**src/rtl/dump_pkg.sv**
```systemverilog
// Shared widths, state encodings and byte-count constants for the state-dump sequencer.
package dump_pkg;

  localparam int unsigned BYTE           = 8;
  localparam int unsigned DWORD          = 32;
  localparam int unsigned RB_ADDR        = 5;
  localparam int unsigned DM_ADDR        = 5;
  localparam int unsigned NB_RB_WORDS    = 32;
  localparam int unsigned NB_DM_WORDS    = 32;
  localparam int unsigned BYTES_PER_WORD = 4;
  localparam int unsigned TOTAL_BYTES    = BYTES_PER_WORD * (1 + NB_RB_WORDS + NB_DM_WORDS);
  localparam int unsigned IDX_W          = 6;
  localparam int unsigned BCNT_W         = 2;

  typedef enum logic [2:0] {
    IDLE, SEND, WAIT, RB_REQ, RB_CAP, DM_REQ, DM_CAP, DONE
  } state_t;

  typedef enum logic [1:0] {
    PH_PC, PH_RB, PH_DM
  } phase_t;

  typedef enum logic [1:0] {
    SER_IDLE, SER_SEND, SER_WAIT
  } ser_state_t;

endpackage

```
**src/rtl/word_tx_serializer.sv**
```systemverilog
// Holds one 32-bit word and hands it to the UART byte by byte, LSB first,
// using a one-cycle start pulse and a done handshake per byte.
module word_tx_serializer
  import dump_pkg::*;
(
  input  logic             i_clock,
  input  logic             i_reset,
  input  logic             i_load,
  input  logic [DWORD-1:0] i_word,
  input  logic             i_tx_done,
  output logic [BYTE-1:0]  o_tx_data,
  output logic             o_tx_start,
  output logic             o_byte_done_c,
  output logic             o_word_done_c
);

  ser_state_t        r_state, w_next_state;
  logic [BCNT_W-1:0] r_byte_cnt, w_next_cnt;
  logic [DWORD-1:0]  r_word, w_next_word;
  logic [BYTE-1:0]   r_tx_data;
  logic              r_tx_start;

  always_ff @(posedge i_clock or negedge i_reset) begin
    if (!i_reset) begin
      r_state    <= SER_IDLE;
      r_byte_cnt <= '0;
      r_word     <= '0;
    end else begin
      r_state    <= w_next_state;
      r_byte_cnt <= w_next_cnt;
      r_word     <= w_next_word;
    end
  end

  // tx_done only matters while waiting, so a stray done never skips a byte
  always_comb begin
    w_next_state  = r_state;
    w_next_cnt    = r_byte_cnt;
    w_next_word   = r_word;
    o_byte_done_c = 1'b0;
    o_word_done_c = 1'b0;
    case (r_state)
      SER_IDLE: begin
        if (i_load) begin
          w_next_state = SER_SEND;
          w_next_cnt   = '0;
          w_next_word  = i_word;
        end
      end
      SER_SEND: w_next_state = SER_WAIT;
      SER_WAIT: begin
        if (i_tx_done) begin
          o_byte_done_c = 1'b1;
          if (r_byte_cnt == BCNT_W'(BYTES_PER_WORD - 1)) begin
            o_word_done_c = 1'b1;
            w_next_cnt    = '0;
            w_next_state  = SER_IDLE;
          end else begin
            w_next_cnt   = r_byte_cnt + BCNT_W'(1);
            w_next_state = SER_SEND;
          end
        end
      end
      default: w_next_state = SER_IDLE;
    endcase
  end

  // Byte lane is chosen from next-state values so data and start line up
  always_ff @(posedge i_clock or negedge i_reset) begin
    if (!i_reset) begin
      r_tx_data  <= '0;
      r_tx_start <= 1'b0;
    end else begin
      r_tx_start <= (w_next_state == SER_SEND);
      if (w_next_state == SER_SEND)
        r_tx_data <= w_next_word[{w_next_cnt, 3'b000} +: BYTE];
    end
  end

  assign o_tx_data  = r_tx_data;
  assign o_tx_start = r_tx_start;

endmodule

```
**src/rtl/dump_sequencer.sv**
```systemverilog
// Walks PC, register bank and data memory after halt/step, fetching each word
// through the debug read ports and streaming it to the UART transmitter.
module dump_sequencer
  import dump_pkg::*;
(
  input  logic               i_clock,
  input  logic               i_reset,
  input  logic               i_start,
  input  logic [DWORD-1:0]   i_pc_value,
  input  logic [DWORD-1:0]   i_rb_data,
  input  logic [DWORD-1:0]   i_dm_data,
  input  logic               i_tx_done,
  output logic [RB_ADDR-1:0] o_rb_addr,
  output logic               o_rb_enable,
  output logic               o_rb_read_enable,
  output logic [DM_ADDR-1:0] o_dm_addr,
  output logic               o_dm_enable,
  output logic               o_dm_read_enable,
  output logic               o_dm_du_flag,
  output logic [BYTE-1:0]    o_tx_data,
  output logic               o_tx_start,
  output logic               o_busy,
  output logic               o_done
);

  state_t            r_state, w_next_state;
  phase_t            r_phase, w_next_phase;
  logic [IDX_W-1:0]  r_idx, w_next_idx;
  logic              w_load;
  logic [DWORD-1:0]  w_load_word;
  logic              w_byte_done;
  logic              w_word_done;

  logic [RB_ADDR-1:0] r_rb_addr;
  logic [DM_ADDR-1:0] r_dm_addr;
  logic               r_rb_en, r_dm_en, r_busy, r_done;

  word_tx_serializer u_ser (
    .i_clock       (i_clock),
    .i_reset       (i_reset),
    .i_load        (w_load),
    .i_word        (w_load_word),
    .i_tx_done     (i_tx_done),
    .o_tx_data     (o_tx_data),
    .o_tx_start    (o_tx_start),
    .o_byte_done_c (w_byte_done),
    .o_word_done_c (w_word_done)
  );

  always_ff @(posedge i_clock or negedge i_reset) begin
    if (!i_reset) begin
      r_state <= IDLE;
      r_phase <= PH_PC;
      r_idx   <= '0;
    end else begin
      r_state <= w_next_state;
      r_phase <= w_next_phase;
      r_idx   <= w_next_idx;
    end
  end

  always_comb begin
    w_next_state = r_state;
    w_next_phase = r_phase;
    w_next_idx   = r_idx;
    w_load       = 1'b0;
    w_load_word  = i_pc_value;
    case (r_state)
      IDLE: begin
        if (i_start) begin
          w_next_state = SEND;
          w_next_phase = PH_PC;
          w_next_idx   = '0;
          w_load       = 1'b1;
        end
      end
      SEND: w_next_state = WAIT;
      WAIT: begin
        if (w_word_done) begin
          case (r_phase)
            PH_PC: begin
              w_next_state = RB_REQ;
              w_next_phase = PH_RB;
              w_next_idx   = '0;
            end
            PH_RB: begin
              if (r_idx != IDX_W'(NB_RB_WORDS - 1)) begin
                w_next_state = RB_REQ;
                w_next_idx   = r_idx + IDX_W'(1);
              end else begin
                w_next_state = DM_REQ;
                w_next_phase = PH_DM;
                w_next_idx   = '0;
              end
            end
            PH_DM: begin
              if (r_idx != IDX_W'(NB_DM_WORDS - 1)) begin
                w_next_state = DM_REQ;
                w_next_idx   = r_idx + IDX_W'(1);
              end else begin
                w_next_state = DONE;
              end
            end
            default: w_next_state = DONE;
          endcase
        end else if (w_byte_done) begin
          w_next_state = SEND;
        end
      end
      RB_REQ: w_next_state = RB_CAP;
      RB_CAP: begin
        w_load       = 1'b1;
        w_load_word  = i_rb_data;
        w_next_state = SEND;
      end
      DM_REQ: w_next_state = DM_CAP;
      DM_CAP: begin
        w_load       = 1'b1;
        w_load_word  = i_dm_data;
        w_next_state = SEND;
      end
      DONE:    w_next_state = IDLE;
      default: w_next_state = IDLE;
    endcase
  end

  // Outputs follow the state they belong to, registered from the next state
  always_ff @(posedge i_clock or negedge i_reset) begin
    if (!i_reset) begin
      r_rb_addr <= '0;
      r_dm_addr <= '0;
      r_rb_en   <= 1'b0;
      r_dm_en   <= 1'b0;
      r_busy    <= 1'b0;
      r_done    <= 1'b0;
    end else begin
      r_rb_en <= (w_next_state == RB_REQ);
      r_dm_en <= (w_next_state == DM_REQ);
      r_busy  <= (w_next_state != IDLE);
      r_done  <= (w_next_state == DONE);
      if (w_next_state == RB_REQ) r_rb_addr <= RB_ADDR'(w_next_idx);
      if (w_next_state == DM_REQ) r_dm_addr <= DM_ADDR'(w_next_idx);
    end
  end

  assign o_rb_addr        = r_rb_addr;
  assign o_rb_enable      = r_rb_en;
  assign o_rb_read_enable = r_rb_en;
  assign o_dm_addr        = r_dm_addr;
  assign o_dm_enable      = r_dm_en;
  assign o_dm_read_enable = r_dm_en;
  assign o_dm_du_flag     = r_busy;
  assign o_busy           = r_busy;
  assign o_done           = r_done;

endmodule

```
**config.mk**
```make
export PLATFORM = ihp-sg13g2
export DESIGN_NAME = dump_sequencer
export DESIGN_NICKNAME = d
export VERILOG_FILES = /design/src/rtl/dump_pkg.sv /design/src/rtl/word_tx_serializer.sv /design/src/rtl/dump_sequencer.sv
export SDC_FILE = /design/constraint.sdc
export NUM_CORES = 1
export LEC_CHECK = 0
export ABC_AREA = 0
export BUFFER_PORTS_ARGS = -buffer_cell sg13g2_buf_2
export CAP_MARGIN = 20
export CORE_MARGIN = 30
export CORE_UTILIZATION = 47
export DETAILED_ROUTE_END_ITERATION = 8
export GPL_TIMING_DRIVEN = 1
export PLACE_DENSITY = 0.83
export SLEW_MARGIN = 20
export SYNTH_ARGS = -nofsm -noshare
export SYNTH_HDL_FRONTEND = slang
export SYNTH_SLANG_ARGS = --single-unit
```
**constraint.sdc**
```tcl
create_clock -name i_clock -period 1.21 [get_ports i_clock]
set_input_delay 0.121 -clock i_clock [delete_from_list [all_inputs] [get_ports i_clock]]
set_output_delay 0.121 -clock i_clock [all_outputs]
set_load 0.01 [all_outputs]
```
-- Yosys cells after proc, flatten, opt, wreduce, memory -nomap -nowiden
Cells that the tools add are included.
W data, S select, Z words.
- logic and storage cells: 85
- register bits after elaboration: 70
- reductions and logical operators: 8
- equality and inequality tests: 23
- add/sub/neg operators: 2
- shift-type cells: 1
- mux-type cells: 36
- operator list (cell ; number):
    $mux W32 ; 2
    $pmux W32 S2 ; 1
    $shiftx A32 B6 Y8 ; 1
    $mux W6 ; 4
    $pmux W3 S7 ; 1
    $eq A3 B3 Y1 const B ; 6
    $mux W2 ; 9
    $pmux W6 S3 ; 1
    $mux W3 ; 4
    $pmux W2 S2 ; 3
    $pmux W6 S2 ; 1
    $reduce_and A5 Y1 ; 2
    $eq A3 B2 Y1 const B ; 3
    $pmux W3 S3 ; 1
    $mux W1 ; 7
    $add A6 B1 Y6 const B ; 1
    $eq A2 B1 Y1 const B ; 3
    $eq A2 B2 Y1 const B ; 3
    $ne A3 B3 Y1 const B ; 2
    $ne A6 B5 Y1 const B ; 1
    $pmux W2 S3 ; 1
    $logic_not A2 Y1 ; 2
    $ne A4 B1 Y1 const B ; 1
    $eq A3 B1 Y1 const B ; 1
    other kinds (9) ; 9

-- Depth between registers and ports, before layout
Gate-level depths: netlist of run 1.
- depth after elaboration: 7
- mapped depth: 10
- mapped depth without buffers: 7

-- Cells and area by module
A second synthesis of run 1 with hierarchy kept.
- cells, all modules: 471
- area, all modules: 7529.5 sq um
- by module, submodules not included (module ; cells each ; area each (sq um) ; times used):
    word_tx_serializer ; 192 ; 3951.7 ; 1
    dump_sequencer ; 279 ; 3577.8 ; 1

-- Worst setup path after synthesis of run 1
OpenSTA, ideal clock, no wires.
- kind: register to register
- start: reg r_idx[0]
- end: reg r_rb_addr[0] (netlist: o_rb_addr[0])
- setup slack: -0.071 ns
- cell stages (with the launch flop): 8
- buffers on the path: 1
- period minus slack after synthesis: 1.281 ns
- arrival: 1.163 ns
- cell sequence: dfrbpq_1 -> nand3_1 -> nor2_1 -> mux2_1 -> o21ai_1 -> nand4_1 -> buf_4 -> mux2_1
- cells in the longest elaborated chain, start to end: 6
- elaborated cells on any way between the ends: 14
- those cells by class: add/sub (1); eq/ne (2); mux (11)
- ends and longest elaborated chain (item ; line ; text):
    start, declared ; dump_sequencer.sv:28 ; logic [IDX_W-1:0] r_idx, w_next_idx;
    start signal, assigned ; dump_sequencer.sv:58 ; r_idx <= w_next_idx;
    parallel branches: the longest is 6 deep, another holds $add A6 B1 Y6 ; -- ;
    end signal, assigned ; dump_sequencer.sv:141 ; if (w_next_state == RB_REQ) r_rb_addr <= RB_ADDR'(w_next_idx);
    end, declared ; dump_sequencer.sv:34 ; logic [RB_ADDR-1:0] r_rb_addr;
Several ways; the timed one is not identified. The select of a mux whose other input is x is not followed.
A chain may end at the register's enable or synchronous reset.

==> out/results.tsv, run 1 <==
stage	metric	value	unit
worst_setup_path	start_kind	register	
cts	clock-sinks	69	
placement	dp.final_hpwl	14.71	mm
synth	avgSynthCellArea	16.85	um2
worst_setup_path	max_stage_delay	200	ps
worst_setup_path	setup.worst_path.end_class	register	
global_route	use_metal3	11.61	%
cts	clk_pin_slew	30	ps
sta	relSlewSlack	90.32	%
sta	setup_viol	18	
cells_and_area	design_area	9480	um2
run_status	status	complete, but fails checks	
worst_setup_path	cp_max_fo	6	
global_route	antenna_found_initial	0	
synth	synth_nets	501	
floorplanning	core	14010	um2
routing	drc_errors	0	
run_status	violations	max-fanout violations, negative setup slack	
routing	firstDrtPassIters	4	
global_route	grt_max_degree	17	
floorplanning	start_util	48.23	%
routing	drt_iter0_markers	257	
placement	io_buffers	125	
synth	ys_seq_elements	69	
worst_setup_path	critPathTopFamily	simple AND/OR/NAND/NOR gates	
cts	clk_latency	340	ps
placement	dp_slack	-145.3	ps
floorplanning	taps	0	
run	cap_violations	0	
pwr	p_per_area	987.3	nW/um2
floorplanning	dieArea	32360	um2
routing	wl_metal4	860	um
global_route	grt_pass1_wl	27.30	mm
pwr	irDropWorstVdd	0.01350	V
floorplanning	rows	31	
floorplanning	io_pins	126	
cts	numCtsBuffers	17	
sta	tightest_slew	242.6	ps
min_path	min_path_type	input pin to register	
synth	yosysSeqAreaShare	50.05	%
sta	min_period	1322	ps
worst_setup_path	critical_path_class	register to register	
sta	drv_fanout	1	
cells_and_area	syn_to_final_growth	40.34	%
global_route	grt_util_metal2	20.34	%
global_route	first_global_vias	3839	
synth	synth-main-ff-cell	dfrbpq_1	
placement	gp_congestion	0.6015	
worst_setup_path	cp.required	1410	ps
cells_and_area	drive_above_1_share	31.24	%
cts	cts_tree	built	
synth	synthSimpleGateAreaFrac	23.78	%
sta	slew_violations	0	
worst_setup_path	critPathSlowestCell	dfrbpq_2	
synth	synthCells	401	
worst_setup_path	path_common_cell	nand3_1	
global_route	grt.busiest_layer	Metal2	
synth	ys_top_cells_by_area	dfrbpq_1 (50%), mux2_1 (12%), nand2_1 (9.1%), nand3_1 (8.1%), a22oi_1 (5.1%)	
routing	vias	3884	
cts	clockBufferDepth	2	
routing	wl_metal3	7.880	mm
synth	synth_area	6755	um2
cells_and_area	antennaDiodeCount	0	
cts	root_buffer	buf_4	
sta	fin_hold_ws	22.71	ps
floorplanning	fp.dieW	179.9	um
global_route	use_metal4	0	%
global_route	groute.usage.overall	7.740	%
cts	htreeDepth	4	
sta	finalClockSkew	7.939	ps
routing	antenna_left	0	
placement	placed_cell_area	8453	um2
routing	wl_per_cell	29.46	um
sta	fin_crit_sh	109.2	%
routing	wl	19.24	mm
floorplanning	die_h	179.9	um
sta	hold_viol	0	
pwr	p_leak	366.1	nW
worst_setup_path	crit_arrival	1520	ps
cells_and_area	fin_nets	744	
sta	timing.final.ws_setup	-111.9	ps
synth	netlist.top_cell.by_area	dfrbpq_1	
synth	synthMuxAreaShare	11.55	%
synth	synthXorXnorAreaFrac	0.2149	%
cells_and_area	num-fill-cells	640	
synth	ys_warn_count	1	
global_route	grt_overflow_total	0	
synth	synth_top_area_share	50.05	%
routing	wl_metal2	10.49	mm
synth	yosysMostFrequentCell	nand2_1	
synth	netlist_top_cells_count	nand2_1 (85), dfrbpq_1 (69), nand3_1 (60)	
synth	synth_compound_area_share	9.465	%
worst_setup_path	critical_path_buf_inv_count	4	
sta	fmax	756.5	MHz
worst_setup_path	cp_cell_sequence	nand3b_1 > buf_4 > buf_2 > nor2_2 > a21oi_2 > buf_8 > buf_8 > nand3_1 > nand3_1 > nand3_1	
sta	rsz0062_at_grt	true	
synth	synth_comb_area_leader	simple AND/OR/NAND/NOR gates	
routing	via_per_inst	5.948	
synth	ys_types	27	
## path summary, 6_finish.rpt
kind | slack, ps | startpoint | end | cells after the start
worst max-delay path | -110 | u_ser.o_tx_start | u_ser.o_tx_data[7] | 10
worst min-delay path | 20 | i_pc_value[3] | u_ser.r_word[3] | 3
worst max register to register | -110 | u_ser.o_tx_start | u_ser.o_tx_data[7] | 10
worst min register to register | 320 | o_rb_addr[4] | o_rb_addr[4] | 1
max in group asynchronous | 390 | i_reset | r_idx[2] | 4
min in group asynchronous | 380 | i_reset | u_ser.r_word[6] | 2
## metal layers
metal | vias up | share of wire (%)
Metal5 | - | 0.047
Metal4 | 4 | 4.5
Metal3 | 158 | 41
Metal2 | 1765 | 55
Metal1 | 1957 | -
## kinds of logic after synthesis
logic type,Yosys count
DFF,69
and+or+nand+nor,191
buffers and inverters,36
xor gates and xnor gates,1
muxes,43
AOI/OAI and AO/OA,61
## state kept, by name (all words and copies together), names as in the netlist
signal	cells
o_busy	1
o_dm_addr	5
o_dm_enable	1
o_done	1
o_rb_addr	5
o_rb_enable	1
r_idx	6
r_phase	2
r_state	3
u_ser.o_tx_data	8
u_ser.o_tx_start	1
u_ser.r_byte_cnt	2
u_ser.r_state	1
u_ser.r_word	32
## worst reg2reg max path, delay by kind of cell, from the launching register on
family                 cells  stage delay (ps)
and+or+nand+nor            5              440
DFF                        1              200
buffers and inverters      4              420
AOI/OAI and AO/OA          1              150
## where the power goes
part / internal (mW) / switching, mW / total (mW)
registers: 4.13 / 0.194 / 4.32
clock network: 1.02 / 0.666 / 1.69
logic: 1.69 / 1.66 / 3.35
total: 6.84 / 2.52 / 9.36
## metrics by stage
stage	total power [mW]	util [%]	setup TNS (ps)	std cells
finish	9.360	67.69	-669.1	653
global route	9.750	67.69	-2245	653
detailed placement	7.169	60.36	-730.2	592
CTS	9.010	65.32	-3.432	634
floorplan	6.024	-	-278.8	401
global placement	7.047	60.36	-60.93	592
## layout by cell type (no fill, tap or decap), types with 3 or more instances in the layout
| master | instances |
|---|---|
| buf_2 | 139 |
| nand2_1 | 83 |
| buf_1 | 73 |
| nand3_1 | 60 |
| dfrbpq_1 | 60 |
| mux2_1 | 43 |
| a22oi_1 | 32 |
| buf_8 | 29 |
| inv_1 | 22 |
| o21ai_1 | 13 |
| buf_4 | 12 |
| dlygate4sd3_1 | 11 |
| nor2_1 | 9 |
| dfrbpq_2 | 9 |
| a21oi_1 | 8 |
| or2_1 | 6 |
| nand2b_1 | 6 |
| and2_1 | 5 |
| a21o_1 | 5 |
| nor2b_1 | 3 |
| nor2_2 | 3 |
| a21oi_2 | 3 |
| nand4_1 | 3 |
## cell type report
cell class              count  area, um2  share of cell area (%)
inverters                  12      70.76                  0.7464
repair buffers            248       2482                   26.18
multi-input cells         296       3079                   32.48
flip-flops and latches     69       3397                   35.83
clock buffers              17      391.9                   4.134
clock inverters            11      59.88                  0.6316
## repair_timing
item                                   in CTS  in global routing
hold buffers                                7                  4
setup buffers                               7                 16
gates cloned                                0                  0
pin swaps                                  15                 23
gates resized for setup                    17                 19
setup endpoints to repair                  18                 20
endpoints found under the hold margin      10                  4
Note: power is estimated with default switching activity, not from simulation.
==> inputs of run 2 (changes only) <==
CORE_UTILIZATION = 53   (was 47)
PLACE_DENSITY = 0.89   (was 0.83)
SETUP_SLACK_MARGIN = 0.1   (was default)
SKIP_LAST_GASP = 1   (was default)
clock period = 1.5 ns   (was 1.21 ns; I/O delays follow)
==> run 2 against run 1 <==
The run ends with max-fanout violations unresolved. Hold slack better by 20 ps. Via count grew 0.23%. Maximum frequency down 8.6%.
==> out/results.tsv, run 2 (synthesis gave the netlist of run 1 again) <==
stage	metric	value	unit	change
run_status	status	complete, but fails checks		unchanged
run_status	violations	max-fanout violations		was max-fanout violations, negative setup slack
min_path	min_path_type	input pin to register		unchanged
cells_and_area	layout_common_cells	buf_2 (145), nand2_1 (84), dfrbpq_1 (63)		was buf_2 (139), nand2_1 (83), buf_1 (73)
routing	wl_metal2	9.511	mm	was 10.49 mm
worst_setup_path	setup.worst_path.end_class	register		unchanged
cts	cts_tree	built		unchanged
floorplanning	core	12310	um2	was 14010 um2
routing	vias	3893		was 3884
routing	wl_metal4	1.652	mm	was 860 um
global_route	grt_max_degree	17		unchanged
cts	root_buffer	buf_4		unchanged
sta	timing.final.ws_setup	53.60	ps	was -111.9 ps
routing	drc_errors	0		unchanged
global_route	grt.busiest_layer	Metal2		unchanged
floorplanning	rows	29		was 31
worst_setup_path	cp-startpoint	r_idx[1]		was u_ser.o_tx_start
sta	setup_viol	0		was 18
worst_setup_path	rr_startpoint	r_idx[1]		was u_ser.o_tx_start
worst_setup_path	cp_max_fo	6		unchanged
sta	min_period	1446	ps	was 1322 ps
sta	hold_viol	0		unchanged
min_path	min_from	i_pc_value[3]		unchanged
cells_and_area	top_register	u_ser.r_word		unchanged
cells_and_area	drive_above_1_share	30.97	%	was 31.24%
cells_and_area	antennaDiodeCount	0		unchanged
floorplanning	fp.dieW	172.9	um	was 179.9 um
worst_setup_path	critical_path_class	register to register		unchanged
global_route	use_metal3	12.06	%	was 11.61%
routing	drt_iter0_markers	307		was 257
cts	clockBufferDepth	2		unchanged
global_route	grt_util_metal2	20.61	%	was 20.34%
floorplanning	die_h	172.9	um	was 179.9 um
cells_and_area	fin_nets	698		was 744
pwr	irDropWorstVdd	0.01370	V	was 0.01350 V
cells_and_area	largest_reg_flops	32		unchanged
pwr	p_leak	289.8	nW	was 366.1 nW
cells_and_area	mostFrequentLayoutCell	buf_2		unchanged
run	cap_violations	0		unchanged
cells_and_area	instances_no_fill	607		was 653
sta	setup_tns	0	ps	was -669.1 ps
cells_and_area	final_core_util	71.68	%	was 67.69%
placement	dp_cells	554		was 592
sta	finalClockSkew	3.359	ps	was 7.939 ps
floorplanning	taps	0		unchanged
global_route	grt_overflow_total	0		unchanged
sta	rsz0062_at_grt	true		unchanged
cts	clock-sinks	69		unchanged
placement	dp_slack	29.00	ps	was -145.3 ps
cts	numCtsBuffers	17		unchanged
cts	clk_pin_slew	30	ps	about the same
cts	htreeDepth	4		unchanged
routing	antenna_left	0		unchanged
cells_and_area	syn_to_final_growth	30.65	%	was 40.34%
placement	io_buffers	125		unchanged
sta	fin_hold_ws	42.86	ps	was 22.71 ps
global_route	grt_pass1_wl	26.80	mm	was 27.30 mm
placement	dp.final_hpwl	14.43	mm	was 14.71 mm
sta	tightest_slew	315.3	ps	was 242.6 ps
floorplanning	start_util	54.86	%	was 48.23%
placement	placed_cell_area	8029	um2	was 8453 um2
sta	slew_violations	0		unchanged
worst_setup_path	start_kind	register		unchanged
sta	fmax	691.4	MHz	was 756.5 MHz
routing	wl_metal3	7.886	mm	was 7.880 mm
routing	firstDrtPassIters	4		unchanged
sta	drv_fanout	1		unchanged
floorplanning	io_pins	126		unchanged
worst_setup_path	crit_arrival	1660	ps	was 1520 ps
global_route	use_metal4	0.2190	%	was 0%
routing	wl_per_cell	31.41	um	was 29.46 um
sta	relSlewSlack	87.43	%	was 90.32%
routing	wl	19.07	mm	was 19.24 mm
pwr	p_per_area	804.6	nW/um2	was 987.3 nW/um2
global_route	first_global_vias	3778		was 3839
placement	gp_congestion	0.5770		was 0.6015
pwr	power	7.101	mW	was 9.360 mW
cells_and_area	design_area	8825	um2	was 9480 um2
sta	fin_crit_sh	96.43	%	was 109.2%
routing	via_per_inst	6.414		was 5.948
worst_setup_path	cp.required	1710	ps	was 1410 ps
global_route	groute.usage.overall	7.978	%	was 7.740%
cts	clk_latency	330	ps	was 340 ps
floorplanning	dieArea	29890	um2	was 32360 um2
global_route	antenna_found_initial	0		unchanged
==> run 2: worst paths after layout <==
path / endpoint / slack [ps] / cells past startpoint
setup / recovery: o_rb_addr[2] / 50 / 7
hold / removal: u_ser.r_word[3] / 40 / 3
setup reg to reg: o_rb_addr[2] / 50 / 7
hold reg to reg: r_idx[5] / 290 / 2
max in group asynchronous: u_ser.r_word[13] / 980 / 3
min in group asynchronous: u_ser.r_word[21] / 60 / 1
==> run 2: layer usage <==
layer | vias up | share of wire, %
Metal4 | 2 | 8.7
Metal5 | - | 0.084
Metal1 | 1864 | -
Metal3 | 222 | 41
Metal2 | 1805 | 50
==> run 2: power by group <==
part	internal, mW	total, mW	switching [mW]
Clock	0.824	1.33	0.507
Sequential	3.33	3.50	0.174
Combinational	1.02	2.27	1.24
Total	5.17	7.10	1.93
==> run 2: final cells by class <==
cell class,instances,area [um2]
Timing Repair Buffer,202,1849
Clock buffer,17,391.9
Inverter,12,70.76
Sequential cell,69,3391
Multi-Input combinational cell,296,3063
Fill cell,528,3487
Clock inverter,11,59.88
==> run 2: timing repair <==
item,4_1_cts,5_1_grt
setup endpoints to repair,19,21
gates resized for setup,11,24
endpoints found under the hold margin,1,0
setup buffers,5,19
hold buffers,1,0
pin swaps,4,19
==> run 2: critical path: stages, from the launching register on <==
cell and delay [ps]:
dfrbpq_2 220, nand3_1 160, nor2_2 110, mux2_1 180, o21ai_1 190, nand4_1 180, buf_4 150, mux2_1 150
==> inputs of run 3 (changes only) <==
SETUP_SLACK_MARGIN = default   (was 0.1)
==> run 3 against run 2 <==
The run still ends with max-fanout violations unresolved. Clock-buffer cell count unchanged. Via count down 6.0%. Wire length down 5.3%. Non-clock buffer count down 17. Register-to-register slack about the same. Utilization down 1.8 points. Combinational power down 8%. Global-route usage down 0.071 points. Largest cell class unchanged. Highest routed layer unchanged.
==> out/results.tsv, run 3 (synthesis gave the netlist of run 1 again) <==
stage	metric	value	unit	change
floorplanning	fp.dieW	172.9	um	unchanged
global_route	antenna_found_initial	0		unchanged
sta	fin_crit_sh	96.51	%	was 96.43%
cells_and_area	layout_common_cells	buf_2 (140), nand2_1 (85), dfrbpq_1 (69)		was buf_2 (145), nand2_1 (84), dfrbpq_1 (63)
routing	drc_errors	0		unchanged
cts	root_buffer	buf_4		unchanged
worst_setup_path	start_kind	register		unchanged
floorplanning	die_h	172.9	um	unchanged
cells_and_area	top_register	u_ser.r_word		unchanged
cts	cts_tree	built		unchanged
routing	drt_iter0_markers	233		was 307
placement	dp_cells	554		unchanged
worst_setup_path	cp.required	1710	ps	about the same
min_path	min_path_type	input pin to register		unchanged
cells_and_area	drive_above_1_share	28.47	%	was 30.97%
global_route	grt_max_degree	17		unchanged
cells_and_area	antennaDiodeCount	0		unchanged
cells_and_area	largest_reg_flops	32		unchanged
worst_setup_path	reg2reg_depth	7		unchanged
floorplanning	core	12310	um2	unchanged
cts	htreeDepth	4		unchanged
sta	tightest_slew	398.8	ps	was 315.3 ps
routing	firstDrtPassIters	4		unchanged
cells_and_area	syn_to_final_growth	27.29	%	was 30.65%
pwr	p_leak	294.6	nW	was 289.8 nW
floorplanning	taps	0		unchanged
sta	drv_fanout	1		unchanged
min_path	hold_depth	3		unchanged
cts	clk_pin_slew	30	ps	about the same
floorplanning	dieArea	29890	um2	unchanged
placement	io_buffers	125		unchanged
placement	dp.final_hpwl	14.43	mm	unchanged
routing	wl_per_cell	30.60	um	was 31.41 um
sta	timing.final.ws_setup	52.40	ps	was 53.60 ps
floorplanning	rows	29		unchanged
sta	hold_viol	0		unchanged
pwr	clkPwrFrac	19.1	%	was 18.8%
worst_setup_path	critical_path_class	register to register		unchanged
cells_and_area	instances_no_fill	590		was 607
placement	gp_congestion	0.5770		unchanged
cells_and_area	num-fill-cells	554		was 528
pwr	irDropWorstVdd	0.01445	V	was 0.01370 V
routing	vias	3658		was 3893
run	cap_violations	0		unchanged
pwr	p_int	5.059	mW	was 5.174 mW
sta	relSlewSlack	84.10	%	was 87.43%
routing	antenna_left	0		unchanged
cts	clock-sinks	69		unchanged
pwr	p_sw_share	26.70	%	was 27.13%
pwr	seqPwrFrac	50.6	%	was 49.3%
sta	setup_viol	0		unchanged
cells_and_area	mostFrequentLayoutCell	buf_2		unchanged
worst_setup_path	cp_max_fo	6		unchanged
pwr	p_per_area	802.6	nW/um2	was 804.6 nW/um2
pwr	power	6.901	mW	was 7.101 mW
cts	numCtsBuffers	17		unchanged
cells_and_area	final_core_util	69.84	%	was 71.68%
cells_and_area	fin_nets	681		was 698
placement	dp_slack	29.00	ps	unchanged
routing	via_per_inst	6.200		was 6.414
sta	fmax	690.8	MHz	was 691.4 MHz
sta	min_period	1448	ps	was 1446 ps
global_route	first_global_vias	3738		was 3778
routing	wl	18.05	mm	was 19.07 mm
pwr	p_sw	1.843	mW	was 1.926 mW
placement	placed_cell_area	8029	um2	unchanged
cts	clockBufferDepth	2		unchanged
global_route	groute.usage.overall	7.908	%	was 7.978%
floorplanning	io_pins	126		unchanged
worst_setup_path	setup.worst_path.end_class	register		unchanged
global_route	grt_overflow_total	0		unchanged
sta	finalClockSkew	2.845	ps	was 3.359 ps
pwr	pwr-share-comb	30.3	%	was 31.9%
run_status	status	complete, but fails checks		unchanged
cts	clk_latency	330	ps	about the same
worst_setup_path	crit_arrival	1660	ps	about the same
global_route	grt_pass1_wl	26.58	mm	was 26.80 mm
floorplanning	start_util	54.86	%	unchanged
run_status	violations	max-fanout violations		unchanged
sta	slew_violations	0		unchanged
cells_and_area	design_area	8598	um2	was 8825 um2
==> run 3: worst paths after layout <==
check,from,endpoint,slack (ps)
max in group asynchronous,i_reset,u_ser.r_word[28],980
min in group asynchronous,i_reset,u_ser.r_word[21],60
hold reg to reg,r_idx[5],r_idx[5],280
setup reg to reg,r_idx[3],o_rb_addr[2],50
setup / recovery,r_idx[3],o_rb_addr[2],50
hold / removal,i_pc_value[3],u_ser.r_word[3],40
==> run 3: metrics by stage <==
stage               hold WS, ps  setup TNS (ps)
finish                    44.17               0
floorplan                 231.1               0
CTS                       23.16               0
global route              20.13          -205.9
detailed placement        265.2               0
global placement          266.9               0
==> run 3: critical path: stages, from the launching register on <==
cell      delay, ps
dfrbpq_1        230
nand3b_1        130
nor2_1          140
mux2_1          190
o21ai_1         150
nand4_1         190
buf_4           150
mux2_1          150
==> run 3: layer usage <==
metal / up-vias / routed length (um) / track usage (%)
Metal1: 1826 / - / -
Metal2: 1679 / 9561 / 20.54
Metal3: 151 / 7565 / 11.96
Metal4: 2 / 911 / 0.1022
Metal5: - / 16 / 0
==> run 3: timing repair <==
| action | CTS | global route |
|---|---|---|
| resized for setup | 1 | 10 |
| endpoints found under the setup margin | 5 | 18 |
| hold buffers | 1 | 0 |
| pin swaps | 0 | 3 |
| setup buffers | 4 | 3 |
| endpoints found under the hold margin | 1 | 0 |
==> run 3: power groups by stage <==
stage               Sequential (mW)  Clock (mW)  Combinational, mW
finish                         3.49        1.32               2.09
global route                   3.52        1.41               2.29
CTS                            3.48        1.34               2.02
detailed placement             3.51           0               1.97
global placement               3.49           0               1.88
floorplan                      3.49           0               1.37
==> run 3: layout make-up <==
class | count | area, um2 | area share, %
sequential | 69 | 3380 | 39.31
multi-input combinational | 296 | 3054 | 35.51
timing repair buffer | 185 | 1646 | 19.14
clock buffer | 17 | 391.9 | 4.558
inverter | 12 | 67.13 | 0.7808
clock inverter | 11 | 59.88 | 0.6963
